<file path="src/rtl/stopwatch_counter.sv">
// stopwatch_counter: BCD SS.hh up/down timing datapath with programmable preset and sticky done flag
module stopwatch_counter #(
    parameter int TICK_DIV = 1_000_000
) (
    input  logic        clk,
    input  logic        resetButton,
    input  logic        reset_i,
    input  logic        cnt_i,
    input  logic        mode_i,
    input  logic        load_i,
    input  logic [15:0] preset_digits_i,
    output logic [15:0] digits_o,
    output logic        tick_o,
    output logic        done_o
);
    localparam int PW = $clog2(TICK_DIV);
    localparam logic [PW-1:0] PS_MAX = PW'(TICK_DIV - 1);
    logic [PW-1:0] prescale_q, prescale_d;
    logic [15:0]   preset_q, preset_d, digits_q, digits_d;
    logic          done_q, done_d, tick_q, tick_d;
    logic [15:0]   up_v, dn_v, nxt, term;
    logic          run, wrap, step, at_end, carry, borrow, preset_ok;
    always_comb begin
        up_v = digits_q;
        carry = 1'b1;
        for (int i = 0; i < 4; i++) begin
            up_v[4*i +: 4] = !carry ? digits_q[4*i +: 4] :
                             digits_q[4*i +: 4] == 4'd9 ? 4'd0 : digits_q[4*i +: 4] + 4'd1;
            carry = carry && digits_q[4*i +: 4] == 4'd9;
        end
    end
    // a borrow out of sec tens only happens from 00.00, which the terminal guard blocks
    always_comb begin
        dn_v = digits_q;
        borrow = 1'b1;
        for (int i = 0; i < 4; i++) begin
            dn_v[4*i +: 4] = !borrow ? digits_q[4*i +: 4] :
                             digits_q[4*i +: 4] == 4'd0 ? 4'd9 : digits_q[4*i +: 4] - 4'd1;
            borrow = borrow && digits_q[4*i +: 4] == 4'd0;
        end
    end
    always_comb begin
        run        = cnt_i && !done_q;
        wrap       = run && prescale_q == PS_MAX;
        step       = wrap && !reset_i;
        term       = mode_i ? 16'h0000 : 16'h5999;
        at_end     = digits_q == term;
        nxt        = mode_i ? dn_v : up_v;
        preset_ok  = preset_digits_i[15:12] <= 4'd5 && preset_digits_i[11:8] <= 4'd9 &&
                     preset_digits_i[7:4] <= 4'd9 && preset_digits_i[3:0] <= 4'd9;
        prescale_d = reset_i || wrap ? '0 : run ? prescale_q + 1'b1 : prescale_q;
        digits_d   = reset_i ? (mode_i ? preset_q : 16'h0000) : step && !at_end ? nxt : digits_q;
        done_d     = reset_i ? 1'b0 : step ? at_end || nxt == term : done_q;
        preset_d   = !reset_i && load_i && !cnt_i && preset_ok ? preset_digits_i : preset_q;
        tick_d     = step;
    end
    always_ff @(posedge clk or posedge resetButton) begin
        if (resetButton) begin
            prescale_q <= '0;
            preset_q   <= 16'h3000;
            digits_q   <= 16'h0000;
            done_q     <= 1'b0;
            tick_q     <= 1'b0;
        end else begin
            prescale_q <= prescale_d;
            preset_q   <= preset_d;
            digits_q   <= digits_d;
            done_q     <= done_d;
            tick_q     <= tick_d;
        end
    end
    assign digits_o = digits_q;
    assign tick_o   = tick_q;
    assign done_o   = done_q;
endmodule

</file>
<file path="config.mk">
export PLATFORM = asap7
export DESIGN_NAME = stopwatch_counter
export DESIGN_NICKNAME = d
export VERILOG_FILES = /design/src/rtl/stopwatch_counter.sv
export SDC_FILE = /design/constraint.sdc
export NUM_CORES = 1
export LEC_CHECK = 0
export BUFFER_PORTS_ARGS = -buffer_cell BUFx3_ASAP7_75t_R
export CAP_MARGIN = 5
export CORE_MARGIN = 1
export CORE_UTILIZATION = 45
export CORNER = TC
export CTS_BUF_LIST = BUFx4_ASAP7_75t_R
export CTS_CLUSTER_DIAMETER = 5
export DETAILED_ROUTE_END_ITERATION = 16
export PLACE_DENSITY = 0.73
export SETUP_SLACK_MARGIN = 2.0
export SLEW_MARGIN = 20
export SYNTH_ARGS = -nofsm -noshare
export SYNTH_HDL_FRONTEND = slang
export SYNTH_SLANG_ARGS = --single-unit
export TNS_END_PERCENT = 1
</file>
<file path="constraint.sdc">
# times in ps, capacitances in fF
create_clock -name clk -period 360 [get_ports clk]
set_input_delay 36 -clock clk [delete_from_list [all_inputs] [get_ports clk]]
set_output_delay 36 -clock clk [all_outputs]
set_load 1 [all_outputs]
</file>
==> results of run 1 <==
[final timing paths]
path / end / cells after the start / start
worst max-delay path: digits_o[1]$_DFFE_PP0P_ / 8 / prescale_q[19]$_DFFE_PP0P_
worst min-delay path: prescale_q[6]$_DFFE_PP0P_ / 3 / resetButton
worst max register to register: digits_o[1]$_DFFE_PP0P_ / 8 / prescale_q[19]$_DFFE_PP0P_
worst min register to register: digits_o[10]$_DFFE_PP0P_ / 1 / preset_q[10]$_DFFE_PP0P_
max in group asynchronous: preset_q[2]$_DFFE_PP0P_ / 4 / resetButton
min in group clk: preset_q[12]$_DFFE_PP1P_ / 3 / preset_digits_i[12]
[repair_timing]
item                       CTS  global route
setup endpoints to repair    1             3
hold endpoints to repair    37             0
setup buffers                1             2
gates resized for setup      0             0
pin swaps                    0             2
hold buffers                16             0
[logic make-up after synthesis]
family | count (synthesis) | share of synthesized area [%]
xor gates and xnor gates | 11 | 3.070
buffers and inverters | 68 | 6.851
DFF | 54 | 35.63
AOI/OAI and AO/OA | 124 | 24.36
other | 1 | 0.07612
and+or+nand+nor | 183 | 30.02
[power breakdown]
part | total (mW) | internal, mW | switching [mW]
Combinational | 0.159 | 0.0787 | 0.0802
Clock | 0.0787 | 0.0263 | 0.0525
Sequential | 0.171 | 0.151 | 0.0191
Total | 0.408 | 0.256 | 0.152
[synthesized netlist by cell type]
cell / count
DFFASRHQNx1: 54
NAND2x1: 38
OA21x2: 37
INVx1: 35
BUFx2: 33
AO21x1: 30
OR3x1: 27
AND3x1: 22
AND2x2: 20
OAI21x1: 19
AND4x1: 17
NOR2x1: 15
OR4x1: 13
AND5x1: 10
OR5x1: 10
AOI21x1: 9
XNOR2x2: 9
OAI22x1: 8
OR2x2: 8
OA211x2: 6
AO221x1: 3
AO32x1: 3
AOI221x1: 2
NOR3x1: 2
OA31x2: 2
XOR2x2: 2
AO22x1: 1
AO31x2: 1
AOI211x1: 1
AOI22x1: 1
NAND3x1: 1
OA33x2: 1
TIEHIx1: 1
[registers in the layout (all words and copies together) (netlist names)]
signal      flops
done_o          1
tick_o          1
digits_o       16
preset_q       16
prescale_q     20
[layout make-up]
cell class              instances  area (um2)  share of cell area, %
inverters                      35       1.545                  2.253
clock buffers                   5      0.5103                 0.7439
repair buffers                 97       8.252                  12.03
well taps                      82       2.391                  3.486
flip-flops and latches         54       20.47                  29.84
tie cells                      54       2.362                  3.443
clock inverters                 1     0.05832                0.08502
multi-input cells             318       33.01                  48.12
[worst register-to-register path, delay by kind of cell, from the launching register on]
| family | cells | stage delay [ps] |
|---|---|---|
| compound gates | 3 | 74 |
| buf+inv | 1 | 33 |
| flops | 1 | 69 |
| simple gates | 4 | 165 |
[stage by stage]
step	instances	hold WS (ps)	power (mW)	setup slack, ps	instance area, um2
3_5_place_dp	621	58.36	0.3286	4.938	66.60
4_1_cts	644	11.72	0.4074	3.911	68.42
6_report	646	12.47	0.4082	5.495	68.60
5_1_grt	646	10.29	0.4215	-0.2518	68.60
3_3_place_gp	621	56.75	0.3270	7.439	66.60
2_1_floorplan	494	46.67	0.2914	-11.93	59.78
[metal layers]
metal / GRT usage, % / vias up / share of wire [%]
M1: - / 1780 / -
M2: 21.61 / 2535 / 40
M3: 15.70 / 308 / 47
M4: 1.745 / 21 / 10
M5: 1.925 / 0 / 2.1
M6: 0 / 0 / 0
M7: 0 / - / 0
[placed cells by master (no fill, tap or decap), types with 2 or more instances in the layout]
cell type,instances
INVx1,34
OR5x1,10
AO21x1,30
OA31x2,2
OR2x2,8
NOR2x1,15
BUFx2,16
DFFASRHQNx1,54
OAI21x1,19
INVx2,2
BUFx4,5
XOR2x2,2
OR4x1,13
NAND2x1,38
AO221x1,3
AOI221x1,2
XNOR2x2,9
AND5x1,10
AND4x1,17
AND3x1,22
AO32x1,3
OA21x2,37
BUFx3,81
AND2x2,20
AOI21x1,9
NOR3x1,2
OA211x2,6
OAI22x1,8
OR3x1,27
TIEHIx1,54
==> impl_metrics.toml, run 1 <==
[route]
routedWlPerCell_um = 1.890
ant_nets = 0
vias_per_cell = 7.189
vias = 4644
routed-wl-m3_um = 575
drc = 0
drt-pass1-iter-count = 4
routed_wl_um = 1221
drt_iter0_markers = 87
drt-m2-wl_um = 494
wl_m4_um = 124

[global_route]
grt_max_degree = 32
grt_usage_pct = 8.326
grt_pass1_wl_um = 1975
grt_overflow = 0
grt_pass1_vias = 4050

[synth]
syn-cell-area_um2 = 57.46
synth_top_area_share_pct = 35.63
avgSynthCellArea_um2 = 0.1303
yosysTopAreaCell = "DFFASRHQNx1"
ys_types = 33
synthCells = 441
ys_ff_latch = 54
yosys_warnings = 1
ys_seq_area_share_pct = 35.63
synthTopCellsByArea = "DFFASRHQNx1 36%, OA21x2 6.6%, NAND2x1 5.8%"

[setup_path]
crit_family = "simple AND/OR/NAND/NOR gates"
r2r_slack_ps = 5
critPathMaxStageDelay_ps = 69
worst_setup_path_end_kind = "flip-flop"
worstPathArrival_ps = 399
path_buf_inv = 1
cpMaxStageDelayCell = "DFFASRHQNx1"
cp_cell_sequence = "OR4x1, OR5x1, OR3x1, NOR2x1, BUFx3, OA211x2, AO21x1, OA21x2"
critical_path_class = "flip-flop to flip-flop"
cp_max_fo = 11
required_ps = 405
cp-start-kind = "flip-flop"

[placed_design]
port_buffers = 39
place_hpwl_um = 918.7
gp_congestion = 0.5558

[timing]
hold_violations = 0
report.final.slew_viol_count = 0
clock_skew_ps = 5.393
slew_headroom_pct = 63.52
setup_viol = 0
final.period_utilization_pct = 98.47
fin_crit_ps = 354.5
final.setup.tns_ps = 0
rsz0062_at_grt = "true"
fmax_ghz = 2.821
tightest_slew_ps = 116.7

[cts]
h-tree-depth = 2
worst_skew_pair.late_latency_ps = 60
clkSinkCount = 54
root_buffer = "BUFx4"
cts_tree = "done"
numCtsBuffers = 5
clkTransAtPathRegs_ps = 28
cts_buffer_depth = 2

[pwr]
peakVddDrop_v = 0.002391
pwr_density_cell_mw_per_mm2 = 5951
p_leak_nw = 51.07

[layout]
fill_cells = 652
area_growth_pct = 19.39
layout.nets = 587
antennaDiodeCount = 0
layout-drive-gt1-share_pct = 33.69
finish.utilization_pct = 55.17

[floorplan]
initial_core_util_pct = 46.21
core_um2 = 124.3
die_y_um = 13.30
design.die.area_um2 = 176.9
boundaryPins = 40
die-width_um = 13.30
fp-row-count = 41

[min_path]
holdCritPathClass = "primary input to async pin"

[outcome]
outcome = "complete, no violations"

[job]
maxCapViolCount = 0
Power figures use the tool's default switching activity.
==> run 2, diff against run 1 <==
--- a/config.mk
+++ b/config.mk
@@ -5,15 +5,16 @@
 export SDC_FILE = /design/constraint.sdc
 export NUM_CORES = 1
 export LEC_CHECK = 0
+export ABC_AREA = 1
 export BUFFER_PORTS_ARGS = -buffer_cell BUFx3_ASAP7_75t_R
 export CAP_MARGIN = 5
 export CORE_MARGIN = 1
-export CORE_UTILIZATION = 45
+export CORE_UTILIZATION = 56
 export CORNER = TC
 export CTS_BUF_LIST = BUFx4_ASAP7_75t_R
 export CTS_CLUSTER_DIAMETER = 5
 export DETAILED_ROUTE_END_ITERATION = 16
-export PLACE_DENSITY = 0.73
+export PLACE_DENSITY = 0.86
 export SETUP_SLACK_MARGIN = 2.0
 export SLEW_MARGIN = 20
 export SYNTH_ARGS = -nofsm -noshare
==> run 2 against run 1 <==
Effect of this change: global-route usage up 1.2 points; die area fell by 7.8%; hold slack got worse by 0.50 ps; synthesized cell count is 16% higher; worst setup slack improved by 11 ps; sequential share of layout area is 2.5 points lower; maximum frequency up 3.2%; critical path depth rose by 5.
==> impl_metrics.toml, run 2 <==
[outcome]
outcome = "complete, no violations"

[setup_path]
rr_startpoint = "digits_o[0]$_DFFE_PP0P_"
r2r_slack_ps = 17
worstPathArrival_ps = 385
critical_path_class = "flip-flop to flip-flop"
ff2ff_path_depth = 13
cp-start-kind = "flip-flop"
timing.rr.end = "done_o$_DFFE_PP0P_"
required_ps = 401
cp_max_fo = 6
worst_setup_path_end_kind = "flip-flop"

[layout]
final_cells = 709
final_common_cell = "NAND2x1"
area_growth_pct = 15.11
layout-drive-gt1-share_pct = 31.70
top_register = "prescale_q"
fill_cells = 588
layout.nets = 654
finish.utilization_pct = 66.38
antennaDiodeCount = 0
largest_register_ffs = 20
mostFrequentLayoutCells = "79 x NAND2x1, 65 x BUFx3, 55 x INVx1"

[synth]
yosys_warnings = 1
avgSynthCellArea_um2 = 0.1266
synth_top_area_share_pct = 31.53
ys_ff_latch = 54
synthCells = 513
ys_types = 39
yosysMostFrequentCell = "NAND2x1"
synthTopCellsByArea = "DFFASRHQNx1 32%, NAND2x1 11%, OAI21x1 8.3%"
ys_seq_area_share_pct = 31.53
synth_commonest_cells = "79 x NAND2x1, 56 x INVx1, 54 x DFFASRHQNx1, 46 x OAI21x1, 45 x NOR2x1"
async_flop_share_pct = 100.0
syn-cell-area_um2 = 64.93
ys.flop_type = "DFFASRHQNx1"
yosysTopAreaCell = "DFFASRHQNx1"

[min_path]
holdCritPathClass = "primary input to flip-flop"
holdPathEnd = "tick_o$_DFF_PP0_"
min_path_cells = 2
worstHoldStart = "reset_i"

[timing]
fmax_ghz = 2.912
report.final.slew_viol_count = 0
rsz0062_at_grt = "false"
tightest_slew_ps = 145.0
final.period_utilization_pct = 95.40
final.setup.tns_ps = 0
hold_violations = 0
fin_crit_ps = 343.4
clock_skew_ps = 4.095
timing.final.ws_setup_ps = 16.55
slew_headroom_pct = 54.68
setup_viol = 0

[cts]
postCtsResizedCells = 0
clkSinkCount = 54
cts_buffer_depth = 2
worst_skew_pair.late_latency_ps = 59
clkTransAtPathRegs_ps = 28
numCtsBuffers = 5
root_buffer = "BUFx4"
cts_tree = "done"
h-tree-depth = 2

[route]
drt_iter0_markers = 87
drt-m2-wl_um = 469
routedWlPerCell_um = 1.757
vias = 4749
vias_per_cell = 6.698
drc = 0
ant_nets = 0
routed_wl_um = 1246
drt-pass1-iter-count = 3
wl_m4_um = 134
routed-wl-m3_um = 624

[floorplan]
initial_core_util_pct = 57.67
die-width_um = 12.77
core_um2 = 112.6
die_y_um = 12.77
design.die.area_um2 = 163.0
boundaryPins = 40
fp-row-count = 39

[global_route]
grt_pass1_vias = 4448
grt_overflow = 0
grt_max_degree = 46
grt_usage_pct = 9.573
grt_pass1_wl_um = 2093

[placed_design]
place_ws_ps = 13.59
port_buffers = 39
gp_congestion = 0.5722
dp.cells = 685
place_hpwl_um = 979.5

[pwr]
total_power_mw = 0.4826
peakVddDrop_v = 0.003000
p_leak_nw = 54.02
pwr_density_cell_mw_per_mm2 = 6458

[job]
maxCapViolCount = 0
## run 2: final cells by class
cell class / instances / area [um2] / area share (%)
clock buffer: 5 / 0.5103 / 0.6828
clock inverter: 1 / 0.05832 / 0.07803
inverter: 72 / 3.441 / 4.604
multi-input combinational: 358 / 37.97 / 50.80
sequential: 54 / 20.47 / 27.39
tap: 78 / 2.274 / 3.043
tie: 54 / 2.362 / 3.160
timing repair buffer: 87 / 7.655 / 10.24
## run 2: worst max-delay path: stages, from the launching register on
cell and delay [ps]:
DFFASRHQNx1 88, NAND2x2 31, NOR2x2 25, NAND2x2 35, NOR2x2 23, NOR2x2 16
INVx2 13, NAND3x2 14, NAND2x2 15, INVx2 10, NAND2x1 10, OAI21x1 14
AOI21x1 13, OAI21x1 13
## run 2: power by group
group	switching (mW)	total (mW)	internal [mW]	leakage (nW)
registers	0.0187	0.175	0.156	8.94
clock network	0.0519	0.0781	0.0263	0.648
logic	0.129	0.230	0.100	44.4
## run 2: worst max-delay path by stage
stage | start | end | slack (ps) | depth (start not counted)
after detailed placement | digits_o[3]$_DFFE_PP0P_ | done_o$_DFFE_PP0P_ | 14 | 12
after global routing | digits_o[0]$_DFFE_PP0P_ | done_o$_DFFE_PP0P_ | 6 | 13
after CTS | digits_o[3]$_DFFE_PP0P_ | done_o$_DFFE_PP0P_ | 12 | 13
final | digits_o[0]$_DFFE_PP0P_ | done_o$_DFFE_PP0P_ | 17 | 13
after floorplan | digits_o[4]$_DFFE_PP0P_ | digits_o[7]$_DFFE_PP0P_ | 46 | 10
after global placement | digits_o[3]$_DFFE_PP0P_ | done_o$_DFFE_PP0P_ | 21 | 13
## run 2: through the flow
step	hold WS (ps)	instance area [um2]
2_1_floorplan	46.67	67.24
3_3_place_gp	44.39	72.78
3_5_place_dp	45.17	72.78
4_1_cts	10.93	74.59
5_1_grt	9.973	74.74
6_report	11.97	74.74
## run 2: cell families after synthesis
| logic type | share of synthesized area (%) |
|---|---|
| compound gates | 22.28 |
| flops | 31.53 |
| simple gates | 32.74 |
| other cells | 0.06737 |
| buf+inv | 9.926 |
| xor+xnor | 3.458 |
## run 2: repair_timing
action,in CTS,in global routing
endpoints found under the setup margin,0,1
setup buffers,0,1
hold buffers,17,0
hold endpoints to repair,24,0
## run 2: per-layer routing
metal / track usage [%] / share of wire (%) / vias to the layer above
M3: 19.50 / 50 / 296
M1: - / - / 1837
M7: 0 / 0 / -
M4: 1.967 / 11 / 19
M2: 23.57 / 38 / 2597
M5: 1.630 / 1.4 / 0
M6: 0 / 0 / 0
==> run 3, diff against run 2 <==
--- a/config.mk
+++ b/config.mk
@@ -5,7 +5,6 @@
 export SDC_FILE = /design/constraint.sdc
 export NUM_CORES = 1
 export LEC_CHECK = 0
-export ABC_AREA = 1
 export BUFFER_PORTS_ARGS = -buffer_cell BUFx3_ASAP7_75t_R
 export CAP_MARGIN = 5
 export CORE_MARGIN = 1
==> run 3 against run 2 <==
Effect of this change: cell count shrank 9.2%; power fell by 13%; worst setup slack worse by 11 ps; largest power group is now registers.
==> impl_metrics.toml, run 3 (synthesis gave the netlist of run 1 again) <==
[setup_path]
required_ps = 404
worstPathArrival_ps = 398
r2r_slack_ps = 6
cp-startpoint = "prescale_q[19]$_DFFE_PP0P_"
worst_setup_path_end_kind = "flip-flop"
ff2ff_path_depth = 8
crit_path_end = "digits_o[9]$_DFFE_PP0P_"
critical_path_class = "flip-flop to flip-flop"
cp-start-kind = "flip-flop"
cp_max_fo = 8
rr_startpoint = "prescale_q[19]$_DFFE_PP0P_"
timing.rr.end = "digits_o[9]$_DFFE_PP0P_"

[timing]
hold_violations = 0
fmax_ghz = 2.823
fin_crit_ps = 354.2
final.setup.tns_ps = 0
holdWs_ps = 7.187
setup_viol = 0
tightest_slew_ps = 189.7
rsz0062_at_grt = "true"
slew_headroom_pct = 40.71
clock_skew_ps = 4.545
report.final.slew_viol_count = 0
timing.final.ws_setup_ps = 5.782
final.period_utilization_pct = 98.39

[placed_design]
place_ws_ps = 4.527
place_hpwl_um = 916.5
port_buffers = 39
gp_congestion = 0.6135
dp.cells = 619
placed_cell_area_um2 = 67.01

[layout]
top_register = "prescale_q"
mostFrequentLayoutCells = "84 x BUFx3, 54 x DFFASRHQNx1, 54 x TIEHIx1"
layout.nets = 591
design_area_um2 = 69.05
largest_register_ffs = 20
antennaDiodeCount = 0
final_common_cell = "BUFx3"
finish.utilization_pct = 68.45
final_cells = 644
area_growth_pct = 20.17
layout-drive-gt1-share_pct = 34.56

[floorplan]
die_y_um = 12.13
fp-row-count = 37
core_um2 = 100.9
boundaryPins = 40
initial_core_util_pct = 56.96
design.die.area_um2 = 147.1
die-width_um = 12.13

[route]
routedWlPerCell_um = 1.862
drc = 0
drt_iter0_markers = 114
routed_wl_um = 1199
routed-wl-m3_um = 599
ant_nets = 0
drt-pass1-iter-count = 5
drt-m2-wl_um = 414
vias_per_cell = 7.368
wl_m4_um = 155
vias = 4745

[pwr]
pwr_density_cell_mw_per_mm2 = 6067
peakVddDrop_v = 0.002263
p_leak_nw = 52.57
pwr-share-comb_pct = 37.7
p_sw_mw = 0.1596
p_seq_share_pct = 40.9
netSwitchingFraction_pct = 38.09
p_clk_share_pct = 21.3
total_power_mw = 0.4189
p_int_mw = 0.2593

[cts]
root_buffer = "BUFx4"
cts_buffer_depth = 2
clkTransAtPathRegs_ps = 33
clkSinkCount = 54
numCtsBuffers = 5
h-tree-depth = 2
cts_tree = "done"
worst_skew_pair.late_latency_ps = 61

[job]
maxCapViolCount = 0

[global_route]
grt_usage_pct = 9.955
grt_max_degree = 44
grt_pass1_wl_um = 1988
grt_pass1_vias = 4249
grt_overflow = 0

[outcome]
outcome = "complete, no violations"

[min_path]
holdCritPathClass = "primary input to flip-flop"
-- run 3: cell count changes in the layout (fill, tap and decap cells not counted), moves of 19 or more --
cell	delta
BUFx3	+19
INVx1	-21
NAND2x1	-41
AO21x1	+20
OAI21x1	-27
NOR2x1	-30
-- run 3: routing by layer --
metal  GRT usage (%)  part of all wire [%]  vias to the layer above
M7                 0                     0                        -
M1                 -                     -                     1790
M5             2.335                   2.4                        0
M3             19.74                    50                      374
M4             2.177                    13                       31
M6                 0                     0                        0
M2             24.60                    35                     2550
-- run 3: worst min-delay path by stage --
stage	cells past startpoint	from	slack, ps	endpoint
final	3	preset_digits_i[0]	7	preset_q[0]$_DFFE_PP0P_
after CTS	3	preset_digits_i[8]	8	preset_q[8]$_DFFE_PP0P_
after detailed placement	1	preset_q[15]$_DFFE_PP0P_	58	digits_o[15]$_DFFE_PP0P_
after global routing	3	preset_digits_i[0]	7	preset_q[0]$_DFFE_PP0P_
after global placement	1	preset_q[15]$_DFFE_PP0P_	57	digits_o[15]$_DFFE_PP0P_
after floorplan	1	preset_digits_i[0]	47	preset_q[0]$_DFFE_PP0P_
-- run 3: layout make-up --
cell class                 instances  area [um2]
multi-input combinational        318       33.02
fill                             512       31.83
sequential                        54       20.47
timing repair buffer             101       8.733
tie                               54       2.362
tap                               74       2.158
inverter                          35       1.545
clock buffer                       5      0.5103
clock inverter                     3      0.2479
-- run 3: power groups by stage --
stage          registers [mW]  logic, mW  clock network, mW
2_1_floorplan           0.169      0.122                  0
3_3_place_gp            0.175      0.151                  0
3_5_place_dp            0.176      0.153                  0
4_1_cts                 0.171      0.157             0.0898
5_1_grt                 0.172      0.165             0.0944
6_report                0.171      0.158             0.0894
-- run 3: what timing repair did --
item	CTS	global route
pin swaps	0	1
hold buffers	15	0
endpoints found under the hold margin	15	0
setup endpoints to repair	1	2
gates resized for setup	0	1
setup buffers	1	1
-- run 3: worst max-delay path: stages, from the launching register on --
cell	delay (ps)
DFFASRHQNx1	69
OR4x1	40
OR5x1	53
OR3x1	44
NOR2x1	39
BUFx3	35
NAND2x1	9
OA211x2	36
NOR2x1	11
